File: src/rtl/board_pkg.sv
// rtl/board_pkg.sv - shared types, constants and sizing helper for the board frame transmitter
package board_pkg;

   typedef enum logic [1:0] {
      CELL_EMPTY   = 2'b00,
      CELL_BLACK   = 2'b01,
      CELL_WHITE   = 2'b10,
      CELL_ILLEGAL = 2'b11
   } cell_t;

   typedef enum logic [2:0] {
      ST_IDLE,
      ST_SYNC,
      ST_DIM,
      ST_PAYLOAD,
      ST_CSUM
   } frame_state_t;

   localparam logic [7:0] SYNC_BYTE_DEFAULT = 8'hA5;
   localparam int         CELL_BITS         = 2;

   // Four 2-bit cells per payload byte, last byte zero-padded.
   function automatic int npay(input int dim);
      return (dim * dim + 3) / 4;
   endfunction

endpackage

File: src/rtl/board_byte_pack.sv
// rtl/board_byte_pack.sv - picks the four cells of payload byte idx_in from the snapshot, zero-padded
module board_byte_pack
   import board_pkg::*;
#(
   parameter int BOARD_DIM = 9
) (
   input  logic [BOARD_DIM*BOARD_DIM*CELL_BITS-1:0] snap_in,
   input  logic [$clog2(npay(BOARD_DIM))-1:0]      idx_in,
   output logic [7:0]                               byte_out
);

   localparam int NCELLS = BOARD_DIM * BOARD_DIM;
   localparam int IDX_W  = $clog2(npay(BOARD_DIM));
   localparam int NB     = 2 ** IDX_W;

   // Table padded to a power of two so every index value selects a defined byte.
   logic [NB-1:0][7:0] bytes;

   for (genvar k = 0; k < NB; k++) begin : g_byte
      for (genvar j = 0; j < 4; j++) begin : g_cell
         if (4 * k + j < NCELLS) begin : g_live
            assign bytes[k][2*j +: 2] = snap_in[(4*k+j)*CELL_BITS +: CELL_BITS];
         end else begin : g_pad
            assign bytes[k][2*j +: 2] = CELL_EMPTY;
         end
      end
   end

   assign byte_out = bytes[idx_in];

endmodule

File: src/rtl/board_frame_tx.sv
// rtl/board_frame_tx.sv - serialises a board snapshot as SYNC, DIM, payload, XOR checksum over valid/ready
module board_frame_tx
   import board_pkg::*;
#(
   parameter int         BOARD_DIM = 9,
   parameter int         CELL_W    = 2,
   parameter logic [7:0] SYNC_BYTE = SYNC_BYTE_DEFAULT
) (
   input  logic                                 clk_in,
   input  logic                                 rst_n_in,
   input  logic [BOARD_DIM*BOARD_DIM*CELL_W-1:0] board_in,
   input  logic                                 start_in,
   input  logic                                 abort_in,
   output logic [7:0]                           tx_data_out,
   output logic                                 tx_valid_out,
   input  logic                                 tx_ready_in,
   output logic                                 tx_last_out,
   output logic                                 busy_out,
   output logic                                 done_out,
   output logic                                 illegal_out
);

   localparam int         NCELLS   = BOARD_DIM * BOARD_DIM;
   localparam int         NPAY     = npay(BOARD_DIM);
   localparam int         IDX_W    = $clog2(NPAY);
   localparam int         SNAP_W   = NCELLS * CELL_W;
   localparam logic [7:0] DIM_BYTE = 8'(BOARD_DIM);

   frame_state_t      state_q, state_d;
   logic [SNAP_W-1:0] snap_q, snap_d;
   logic [IDX_W-1:0]  cnt_q, cnt_d;
   logic [7:0]        csum_q, csum_d;
   logic [7:0]        data_q, data_d;
   logic              valid_q, valid_d;
   logic              last_q, last_d;
   logic              done_q, done_d;
   logic              illegal_q, illegal_d;

   logic [NCELLS-1:0] cell_ill;
   logic [IDX_W-1:0]  pack_idx;
   logic [7:0]        pack_byte;
   logic              hs;

   for (genvar i = 0; i < NCELLS; i++) begin : g_ill
      assign cell_ill[i] = (board_in[i*CELL_W +: CELL_W] == CELL_ILLEGAL);
   end

   // Look ahead one byte so the next payload byte is ready on the accepting edge.
   assign pack_idx = (state_q == ST_PAYLOAD) ? cnt_q + IDX_W'(1) : '0;
   assign hs       = valid_q & tx_ready_in;

   board_byte_pack #(
      .BOARD_DIM (BOARD_DIM)
   ) u_pack (
      .snap_in  (snap_q),
      .idx_in   (pack_idx),
      .byte_out (pack_byte)
   );

   always_ff @(posedge clk_in or negedge rst_n_in) begin
      if (!rst_n_in) begin
         state_q   <= ST_IDLE;
         snap_q    <= '0;
         cnt_q     <= '0;
         csum_q    <= '0;
         data_q    <= '0;
         valid_q   <= 1'b0;
         last_q    <= 1'b0;
         done_q    <= 1'b0;
         illegal_q <= 1'b0;
      end else begin
         state_q   <= state_d;
         snap_q    <= snap_d;
         cnt_q     <= cnt_d;
         csum_q    <= csum_d;
         data_q    <= data_d;
         valid_q   <= valid_d;
         last_q    <= last_d;
         done_q    <= done_d;
         illegal_q <= illegal_d;
      end
   end

   always_comb begin
      state_d   = state_q;
      snap_d    = snap_q;
      cnt_d     = cnt_q;
      csum_d    = csum_q;
      data_d    = data_q;
      valid_d   = valid_q;
      last_d    = last_q;
      done_d    = 1'b0;
      illegal_d = illegal_q;

      if (state_q != ST_IDLE && abort_in) begin
         state_d = ST_IDLE;
         cnt_d   = '0;
         csum_d  = '0;
         data_d  = '0;
         valid_d = 1'b0;
         last_d  = 1'b0;
      end else begin
         case (state_q)
            ST_IDLE: begin
               // Starts are held off during the done pulse cycle.
               if (start_in && !done_q) begin
                  snap_d    = board_in;
                  illegal_d = |cell_ill;
                  state_d   = ST_SYNC;
                  data_d    = SYNC_BYTE;
                  valid_d   = 1'b1;
                  last_d    = 1'b0;
               end
            end
            ST_SYNC: begin
               if (hs) begin
                  state_d = ST_DIM;
                  data_d  = DIM_BYTE;
               end
            end
            ST_DIM: begin
               if (hs) begin
                  state_d = ST_PAYLOAD;
                  cnt_d   = '0;
                  csum_d  = DIM_BYTE;
                  data_d  = pack_byte;
               end
            end
            ST_PAYLOAD: begin
               if (hs) begin
                  csum_d = csum_q ^ data_q;
                  if (cnt_q == IDX_W'(NPAY - 1)) begin
                     state_d = ST_CSUM;
                     cnt_d   = '0;
                     data_d  = csum_q ^ data_q;
                     last_d  = 1'b1;
                  end else begin
                     cnt_d  = cnt_q + IDX_W'(1);
                     data_d = pack_byte;
                  end
               end
            end
            ST_CSUM: begin
               if (hs) begin
                  state_d = ST_IDLE;
                  csum_d  = '0;
                  data_d  = '0;
                  valid_d = 1'b0;
                  last_d  = 1'b0;
                  done_d  = 1'b1;
               end
            end
            default: state_d = ST_IDLE;
         endcase
      end
   end

   assign tx_data_out  = data_q;
   assign tx_valid_out = valid_q;
   assign tx_last_out  = last_q;
   assign busy_out     = (state_q != ST_IDLE);
   assign done_out     = done_q;
   assign illegal_out  = illegal_q;

endmodule

File: config.mk
export PLATFORM = asap7
export DESIGN_NAME = board_frame_tx
export DESIGN_NICKNAME = d
export VERILOG_FILES = /design/src/rtl/board_pkg.sv /design/src/rtl/board_byte_pack.sv /design/src/rtl/board_frame_tx.sv
export SDC_FILE = /design/constraint.sdc
export NUM_CORES = 1
export LEC_CHECK = 0
export BUFFER_PORTS_ARGS = -buffer_cell BUFx2_ASAP7_75t_R
export CAP_MARGIN = 20
export CORE_MARGIN = 1.5
export CORE_UTILIZATION = 30
export CORNER = TC
export CTS_CLUSTER_SIZE = 8
export DETAILED_ROUTE_END_ITERATION = 10
export GPL_ROUTABILITY_DRIVEN = 0
export PLACE_DENSITY = 0.57
export SYNTH_ARGS = -nofsm -noshare
export SYNTH_HDL_FRONTEND = slang
export SYNTH_SLANG_ARGS = --single-unit
export TNS_END_PERCENT = 30
File: constraint.sdc
# times in ps, capacitances in fF
create_clock -name clk_in -period 390 [get_ports clk_in]
set_input_delay 0 -clock clk_in [delete_from_list [all_inputs] [get_ports clk_in]]
set_output_delay 0 -clock clk_in [all_outputs]
set_load 5 [all_outputs]
-- Yosys cells after proc, flatten, opt, wreduce, memory -nomap -nowiden
Index checks and enable logic that the tools add are counted.
- word-level logic and storage cells: 163
- output and inout bits: 13
- input bits: 167
- register bits after elaboration: 190
- order comparisons: 1
- mux-type cells: 39
- add/subtract/negate cells: 1
- bitwise logic cells: 3
- reductions and logical operators: 18
- equality and inequality tests: 92
- operators with widths (kind ; number):
    equality test 2 bit, second input constant ; 81
    OR reduction 81 bit ; 1
    2-to-1 mux 8 bit ; 10
    binary-select mux 8 bit (select 5 bit) ; 1
    one-hot mux 8 bit (5 select lines) ; 1
    2-to-1 mux 5 bit ; 5
    one-hot mux 8 bit (3 select lines) ; 1
    2-to-1 mux 3 bit ; 7
    one-hot mux 3 bit (5 select lines) ; 1
    inequality test 3 bit, second input constant ; 4
    AND reduction 6 bit ; 2
    2-to-1 mux 1 bit ; 10
    one-hot mux 5 bit (2 select lines) ; 1
    AND reduction 3 bit ; 3
    nonzero test 3 bit ; 3
    nonzero test 4 bit ; 2
    bitwise XOR 8 bit ; 1
    equality test 3 x 2 -> 1 bit, second input constant ; 2
    less-than comparator 5 x 6 -> 1 bit, second input constant ; 1
    nonzero test 6 bit ; 1
    adder 5 x 1 -> 5 bit, second input constant ; 1
    equality test 5 bit, second input constant ; 1
    AND reduction 5 bit ; 1
    AND reduction 4 bit ; 1
    11 further kinds ; 12

-- Logic depth before layout (Yosys ltp)
Gate-level depths: netlist (run 1).
- depth after elaboration: 8
- mapped depth: 10
- gate-level depth less buffers: 7

-- Modules after synthesis
Synthesis (run 1) repeated with hierarchy kept, for this count alone.
- cell total of the unflattened synthesis: 1252
- area total of the unflattened synthesis: 168.137 µm²
- by module, submodules not included (module ; area an instance (µm²) ; seq. area each (µm²) ; cells each ; times used):
    board_frame_tx ; 139.210 ; 72.025 ; 935 ; 1
    board_byte_pack ; 28.927 ; 0.000 ; 317 ; 1

-- Least setup slack after synthesis (run 1)
Ideal clock, no wire load.
- path kind: register -> register
- from: register state_q[0]
- to: register data_q[2] (netlist: tx_data_out[2])
- path buffers: 2
- stages on the path, launching flop included: 10
- required time: 381.5 ps
- path slack: 37.1 ps
- library setup time: 8.5 ps
- clock period less this slack: 352.9 ps
- data arrival time: 344.4 ps
- path through: DFFASRHQNx1 > INVx1 > BUFx2 > BUFx3 > AND5x1 > AOI211x1 > OR3x1 > OA211x2 > OR4x1 > OA22x2
- word-level cells in the longest chain between the ends: 8
- elaborated cells between the ends (all ways): 22
- classes of those cells: eq/ne: 9; mux: 8; reduce/logical: 5
- ends and longest elaborated chain (what ; line ; text):
    start, declared ; board_frame_tx.sv:29 ; frame_state_t state_q, state_d;
    start signal, assigned ; board_frame_tx.sv:72 ; state_q <= state_d;
    equality test 3 x 2 -> 1 bit ; board_frame_tx.sv:49, board_frame_tx.sv:103 ;
    2-to-1 mux 5 bit ; board_frame_tx.sv:49 ; assign pack_idx = (state_q == ST_PAYLOAD) ? cnt_q + IDX_W'(1) : '0;
    binary-select mux 8 bit (select 5 bit) ; board_byte_pack.sv:29 ; assign byte_out = bytes[idx_in];
    2-to-1 mux 8 bit (implied by the code) ; board_byte_pack.sv:29 ;
    2-to-1 mux 8 bit ; board_frame_tx.sv:132 ; if (cnt_q == IDX_W'(NPAY - 1)) begin
    2-to-1 mux 8 bit ; board_frame_tx.sv:130 ; if (hs) begin
    one-hot mux 8 bit (5 select lines) ; board_frame_tx.sv:103 ; case (state_q)
    2-to-1 mux 8 bit ; board_frame_tx.sv:95 ; if (state_q != ST_IDLE && abort_in) begin
    end signal, assigned ; board_frame_tx.sv:76 ; data_q <= data_d;
    end, declared ; board_frame_tx.sv:33 ; logic [7:0] data_q, data_d;
Parallel ways exist; a longest one is shown, timed or not. The select of a mux whose other input is x is not followed.
A chain may end at the register's enable or synchronous reset.

-- Worst setup path after layout (run 1)
- from: register state_q[0]
- to: register data_q[1] (netlist: tx_data_out[1])
Same word-level chain as after synthesis.

==> results of run 1 <==
kinds of logic after synthesis:
group / count (synthesis) / synth area share [%]
compound gates: 402 / 27.2
xor+xnor: 11 / 1.12
buf+inv: 153 / 6.36
flops: 190 / 45.3
other cells: 1 / 0.0275
simple gates: 346 / 20.0
cells in the final DEF (no fill, tap or decap), types with 25 or more instances in the layout:
cell type    count
AND2x2          64
AND5x1          28
AO21x1         208
BUFx2          864
BUFx3           31
DFFASRHQNx1    190
INVx1           60
NAND2x1         34
NOR2x1         138
OA211x2         38
OA21x2          26
OR3x1           25
TIEHIx1        190
area by class of cell:
cell class	count	area, um2	area share, %
clock buffer	23	6.42	2.67
clock inverter	7	0.627	0.261
inverter	62	2.74	1.14
multi-input combinational	759	76.9	32.0
sequential	190	72.0	30.0
tap	168	4.90	2.04
tie	190	8.31	3.46
timing repair buffer	912	68.2	28.4
what timing repair did:
item | in CTS | in global routing
hold buffers | 328 | 358
endpoints found under the setup margin | 0 | 6
gates resized for setup | 0 | 8
endpoints found under the hold margin | 301 | 196
power groups by stage:
stage | Clock, mW | Combinational (mW) | Sequential (mW)
5_1_grt | 0.620 | 1.80 | 1.21
2_1_floorplan | 0 | 1.15 | 1.13
3_3_place_gp | 0 | 1.34 | 1.20
4_1_cts | 0.600 | 1.58 | 1.19
6_report | 0.600 | 1.74 | 1.20
3_5_place_dp | 0 | 1.35 | 1.20
tightest hold or removal path, stage by stage:
cell and delay (ps):
BUFx2 15, BUFx2 22, BUFx2 22, AO21x1 20
BUFx2 18
how the worst max path moves through the flow:
stage / start / endpoint / slack [ps] / depth (start not counted)
detailed placement: cnt_q[0] / tx_data_out[7] / 23 / 9
global placement: cnt_q[0] / tx_data_out[1] / 25 / 9
floorplan: state_q[0] / tx_data_out[2] / 37 / 9
finish: state_q[0] / tx_data_out[1] / 11 / 7
CTS: cnt_q[0] / tx_data_out[7] / 13 / 9
global route: state_q[2] / snap_q[104] / 12 / 8
per-stage QoR:
step                      power (mW)  cells  setup WS [ps]  cell area, um2
after floorplan                 2.28   1292           37.1             167
after global placement          2.54   1595           25.4             183
after detailed placement        2.55   1595           22.5             183
after CTS                       3.38   1953           12.6             214
after global routing            3.63   2311           12.3             240
final                           3.53   2311           11.3             240
routing by layer:
| metal | track usage (%) | wire length (um) | up-vias |
|---|---|---|---|
| M1 | - | - | 5824 |
| M2 | 21.7 | 2130 | 8934 |
| M3 | 18.7 | 2990 | 1327 |
| M4 | 2.76 | 635 | 177 |
| M5 | 2.90 | 273 | 2 |
| M6 | 0 | 0 | 0 |
| M7 | 0.190 | 0 | - |
state kept, by name (all words and copies together) (netlist names):
register	count
snap_q	162
csum_q	8
state_q	3
cnt_q	5
illegal_out	1
tx_data_out	8
tx_last_out	1
done_out	1
tx_valid_out	1
==> impl_metrics.tcl, run 1 <==
set metrics [dict create \
    outcome "finished clean" \
    max_freq_ghz 2.64 \
    synth.avg_cell_area_um2 0.144 \
    fin_crit_ps 379 \
    cap_violations 0 \
    grt_max_degree 117 \
    critical-path-max-stage-delay_ps 61 \
    route.detailed.drc 0 \
    finalHoldWorstSlack_ps 4.00 \
    seq_area_frac_synth_pct 45.3 \
    r2r_setup_slack_ps 11 \
    final_min_period_over_clock_period_pct 97.1 \
    asyncSetResetFlopFracSynth_pct 100 \
    unrepaired_setup_endpoints_after_global_routing "false" \
    crit_path_frequent_cell "OR4x1" \
    cp.required_ps 462 \
    ys.flop_type "DFFASRHQNx1" \
    post-dp-hpwl_mm 4.11 \
    layout-drive-gt1-share_pct 51.3 \
    post_cts.repair.setup_buffers 0 \
    globalRouteTotalUtil_pct 9.44 \
    chipHeight_um 26.0 \
    vdd_ir_drop_max_uv 4440 \
    power.share.clock_pct 17.0 \
    layout.core_utilization_pct 46.0 \
    die_area_um2 677 \
    boundaryPins 180 \
    count_of_unique_library_cells_instantiated_by_yosys 37 \
    cp_data_arrival_time_ps 451 \
    timing.setup.critical_path_class "register to register" \
    placement.io_buffers 179 \
    comb_power_share_pct 49.1 \
    reg2regPathDepth 7 \
    power_per_cell_area_nw_per_um2 14700 \
    rr_endpoint "tx_data_out[1]" \
    drt-initial-drc-count 459 \
    yosys.area.top_type_share_pct 45.3 \
    num_antenna_cells 0 \
    initial_cell_density_of_the_core_pct 30.5 \
    viasPerCell 7.04 \
    worst-slew-pin-transition_ps 318 \
    drt_pre_antenna_iters 5 \
    route.antenna.remaining_nets 0 \
    power_dissipated_by_switching_net_loads_mw 1.30 \
    report.final.setup_viol 0 \
    clk_pin_slew_ps 14 \
    number_of_global_route_vias_before_repair 12500 \
    power.share.sequential_pct 33.9 \
    yosys-top-cells-area "DFFASRHQNx1, AO21x1, NOR2x1, AND2x2, BUFx2" \
    yosys-top-cells-count "AO21x1, DFFASRHQNx1, NOR2x1" \
    intPower_mw 2.23 \
    ctsHtreeMaxLevel 4 \
    fp.dieW_um 26.0 \
    number_of_storage_elements_in_the_synthesis_netlist 190 \
    postSynthCellCount 1103 \
    total_leakage_power_nw 177 \
    hold_viol 0 \
    floorplan.core_area_um2 522 \
    drt-wirelength-per-cell_um 2.61 \
    nFillCells 2548 \
    worstSkewPairLatency_ps 86 \
    final.setup.tns_ps 0 \
    cp_slowest_cell "DFFASRHQNx1" \
    rows 84 \
    critical_path.endpoint_type "register" \
    worst_hold_path_type "input pin to register" \
    area_delta_synth_final_pct 51.0 \
    numCtsBuffers 17 \
    crit_fanout 44 \
    final_max_slew_viol_count 0 \
    slew_headroom_pct 0.521 \
    path_buf_inv 2 \
    crit_path_cell_trace "BUFx3 > OR4x1 > BUFx10 > OA211x2 > OA21x2 > OR4x1 > AO32x1" \
    min_delay_path_depth 5 \
    tritoncts "done" \
    start_kind "register" \
    route.vias.total 16300 \
    nets 2299 \
    detail_route.wirelength_mm 6.03 \
    sw_frac_of_total_pct 36.8 \
    synth.largest_area_cell "DFFASRHQNx1" \
    grt_first_pass_wirelength_mm 7.71 \
    cts_root_buffer "BUFx8" \
    cts_sinks 190 \
    min_from "board_in[0]" \
    hold_path_end "snap_q[0]" \
    timing.rr.start "state_q[0]" \
    globalRouteOverflowTotal 0 \
    yosysWarningCount 1 \
    number_of_buffers_on_the_longest_clock_path 2 \
    timing.critical_path.max_delay_family "compound AO/OA/AOI/OAI gates" \
    synth_most_common_cell "AO21x1" \
    fin_worst_skew_ps 10.9 \
    netlist_area_um2 159 \
]
Note: power is estimated with default switching activity, not from simulation.
==> run 2, diff against run 1 <==
--- a/config.mk
+++ b/config.mk
@@ -8,12 +8,12 @@
 export BUFFER_PORTS_ARGS = -buffer_cell BUFx2_ASAP7_75t_R
 export CAP_MARGIN = 20
 export CORE_MARGIN = 1.5
-export CORE_UTILIZATION = 30
+export CORE_UTILIZATION = 58
 export CORNER = TC
 export CTS_CLUSTER_SIZE = 8
 export DETAILED_ROUTE_END_ITERATION = 10
 export GPL_ROUTABILITY_DRIVEN = 0
-export PLACE_DENSITY = 0.57
+export PLACE_DENSITY = 0.9
 export SYNTH_ARGS = -nofsm -noshare
 export SYNTH_HDL_FRONTEND = slang
 export SYNTH_SLANG_ARGS = --single-unit
==> run 2 against run 1 <==
- the run now ends with hold timing, setup timing unresolved
- sequential power barely moved
- sequential share of layout area rose by 0.17 points
- final area fell by 0.55%
- total power rose by 3.1%
- wire length rose by 28%
- critical path depth rose by 1
- first-iteration DRC count rose by 110%
- largest cell class unchanged
- non-clock buffer count rose by 13
- utilization rose by 43 points
==> impl_metrics.tcl, run 2 (synthesis results as in run 1) <==
set metrics [dict create \
    tritoncts "done" \
    hold_viol 29 \
    grt_max_degree 80 \
    fp.dieW_um 19.6 \
    detail_route.wirelength_mm 7.73 \
    crit_path_cell_trace "INVx1 > BUFx3 > AND5x1 > AOI21x1 > AO21x1 > OA211x2 > OR4x1 > AO32x1" \
    grt_first_pass_wirelength_mm 8.20 \
    number_of_global_route_vias_before_repair 14000 \
    cp.required_ps 471 \
    viasPerCell 8.66 \
    timing.rr.start "state_q[0]" \
    clk_pin_slew_ps 21 \
    area_delta_synth_final_pct 50.1 \
    final_common_cell "BUFx2" \
    rows 60 \
    mostFrequentLayoutCells "BUFx2, AO21x1, DFFASRHQNx1, TIEHIx1, NOR2x1" \
    worst_hold_path_type "input pin to register" \
    cap_violations 0 \
    nFillCells 506 \
    route.antenna.remaining_nets 0 \
    number_of_buffers_on_the_longest_clock_path 2 \
    max_freq_ghz 2.48 \
    cp_slowest_cell "DFFASRHQNx1" \
    floorplan.core_area_um2 268 \
    start_kind "register" \
    regMostFlops "snap_q" \
    crit_fanout 16 \
    final_max_slew_viol_count 0 \
    layout_setup_ws_ps -12.6 \
    cts_root_buffer "BUFx4" \
    critical_path.startpoint "state_q[0]" \
    post-dp-hpwl_mm 3.44 \
    route.detailed.drc 0 \
    finalHoldWorstSlack_ps -17.2 \
    violations "hold timing, setup timing" \
    drt-initial-drc-count 974 \
    p_total_mw 3.64 \
    nets 2312 \
    largest_register_ff_count 162 \
    numCtsBuffers 17 \
    fin_crit_ps 403 \
    min_from "board_in[1]" \
    vdd_ir_drop_max_uv 8130 \
    chipHeight_um 19.6 \
    cts_sinks 190 \
    die_area_um2 383 \
    report.final.setup_viol 19 \
    initial_cell_density_of_the_core_pct 59.4 \
    timing.setup.critical_path_class "register to register" \
    boundaryPins 180 \
    layout-drive-gt1-share_pct 51.6 \
    power_per_cell_area_nw_per_um2 15300 \
    outcome "finished, violations left" \
    globalRouteOverflowTotal 0 \
    worst-slew-pin-transition_ps 245 \
    critical-path-max-stage-delay_ps 73 \
    drt_pre_antenna_iters 5 \
    critical_path.endpoint_type "register" \
    placed_cell_area_um2 181 \
    drt-wirelength-per-cell_um 3.39 \
    final_area_um2 239 \
    placement.io_buffers 179 \
    fin_worst_skew_ps 11.6 \
    final_min_period_over_clock_period_pct 103 \
    globalRouteTotalUtil_pct 17.1 \
    num_antenna_cells 0 \
    slew_headroom_pct 23.3 \
    total_leakage_power_nw 175 \
    cp_data_arrival_time_ps 484 \
    route.vias.total 19700 \
    worstSkewPairLatency_ps 97 \
    ctsHtreeMaxLevel 4 \
]
## run 2: changes by cell type in the layout (fill, tap and decap cells not counted), sizes merged
cell,previous run,this run
BUF,935,943
CKINVDC,0,5
INV,69,71
## run 2: final timing paths
path | depth (start not counted) | endpoint | slack, ps
setup / recovery | 8 | tx_data_out[5] | -13
hold / removal | 5 | snap_q[1] | -17
setup reg to reg | 8 | tx_data_out[5] | -13
hold reg to reg | 2 | tx_valid_out | 72
max in group asynchronous | 7 | tx_data_out[5] | 274
min in group asynchronous | 7 | snap_q[47] | 12
## run 2: stage by stage
stage | setup WS, ps | TNS, ps | cells | utilization (%)
4_1_cts | 4.43 | 0 | 1894 | 78.7
3_5_place_dp | 16.4 | 0 | 1544 | 67.7
3_3_place_gp | 26.2 | 0 | 1544 | 67.7
2_1_floorplan | 37.1 | 0 | 1292 | -
5_1_grt | -8.84 | -73.8 | 2278 | 89.2
6_report | -12.6 | -139 | 2278 | 89.2
## run 2: final cells by class
| cell class | instances | area (um2) | share of cell area (%) |
|---|---|---|---|
| tie | 190 | 8.31 | 3.48 |
| sequential | 190 | 72.0 | 30.2 |
| multi-input combinational | 759 | 76.9 | 32.2 |
| inverter | 62 | 2.73 | 1.14 |
| tap | 120 | 3.50 | 1.47 |
| clock buffer | 18 | 3.44 | 1.44 |
| timing repair buffer | 925 | 69.2 | 29.0 |
| clock inverter | 14 | 2.71 | 1.14 |
## run 2: critical path: cells and delay by family (launching register included)
kind	cells	cell delay [ps]
buffers and inverters	2	111
and+or+nand+nor	2	86
AOI/OAI and AO/OA	4	116
DFF	1	73
## run 2: power by group
group / internal (mW) / switching, mW
logic: 0.965 / 0.964
clock network: 0.210 / 0.281
registers: 0.936 / 0.288
total: 2.11 / 1.53
## run 2: metal layers
metal	wire [um]	up-vias	share of wire, %	global-route usage (%)
M5	982	78	13	8.04
M1	-	5852	-	-
M4	1690	937	22	6.54
M6	46	18	0.60	0
M3	3410	3722	44	35.9
M7	59	-	0.76	0
M2	1540	9110	20	33.6
## run 2: repair_timing
| item | CTS | global route |
|---|---|---|
| setup endpoints to repair | 0 | 2 |
| setup buffers | 0 | 4 |
| hold buffers | 318 | 380 |
| hold endpoints to repair | 264 | 181 |
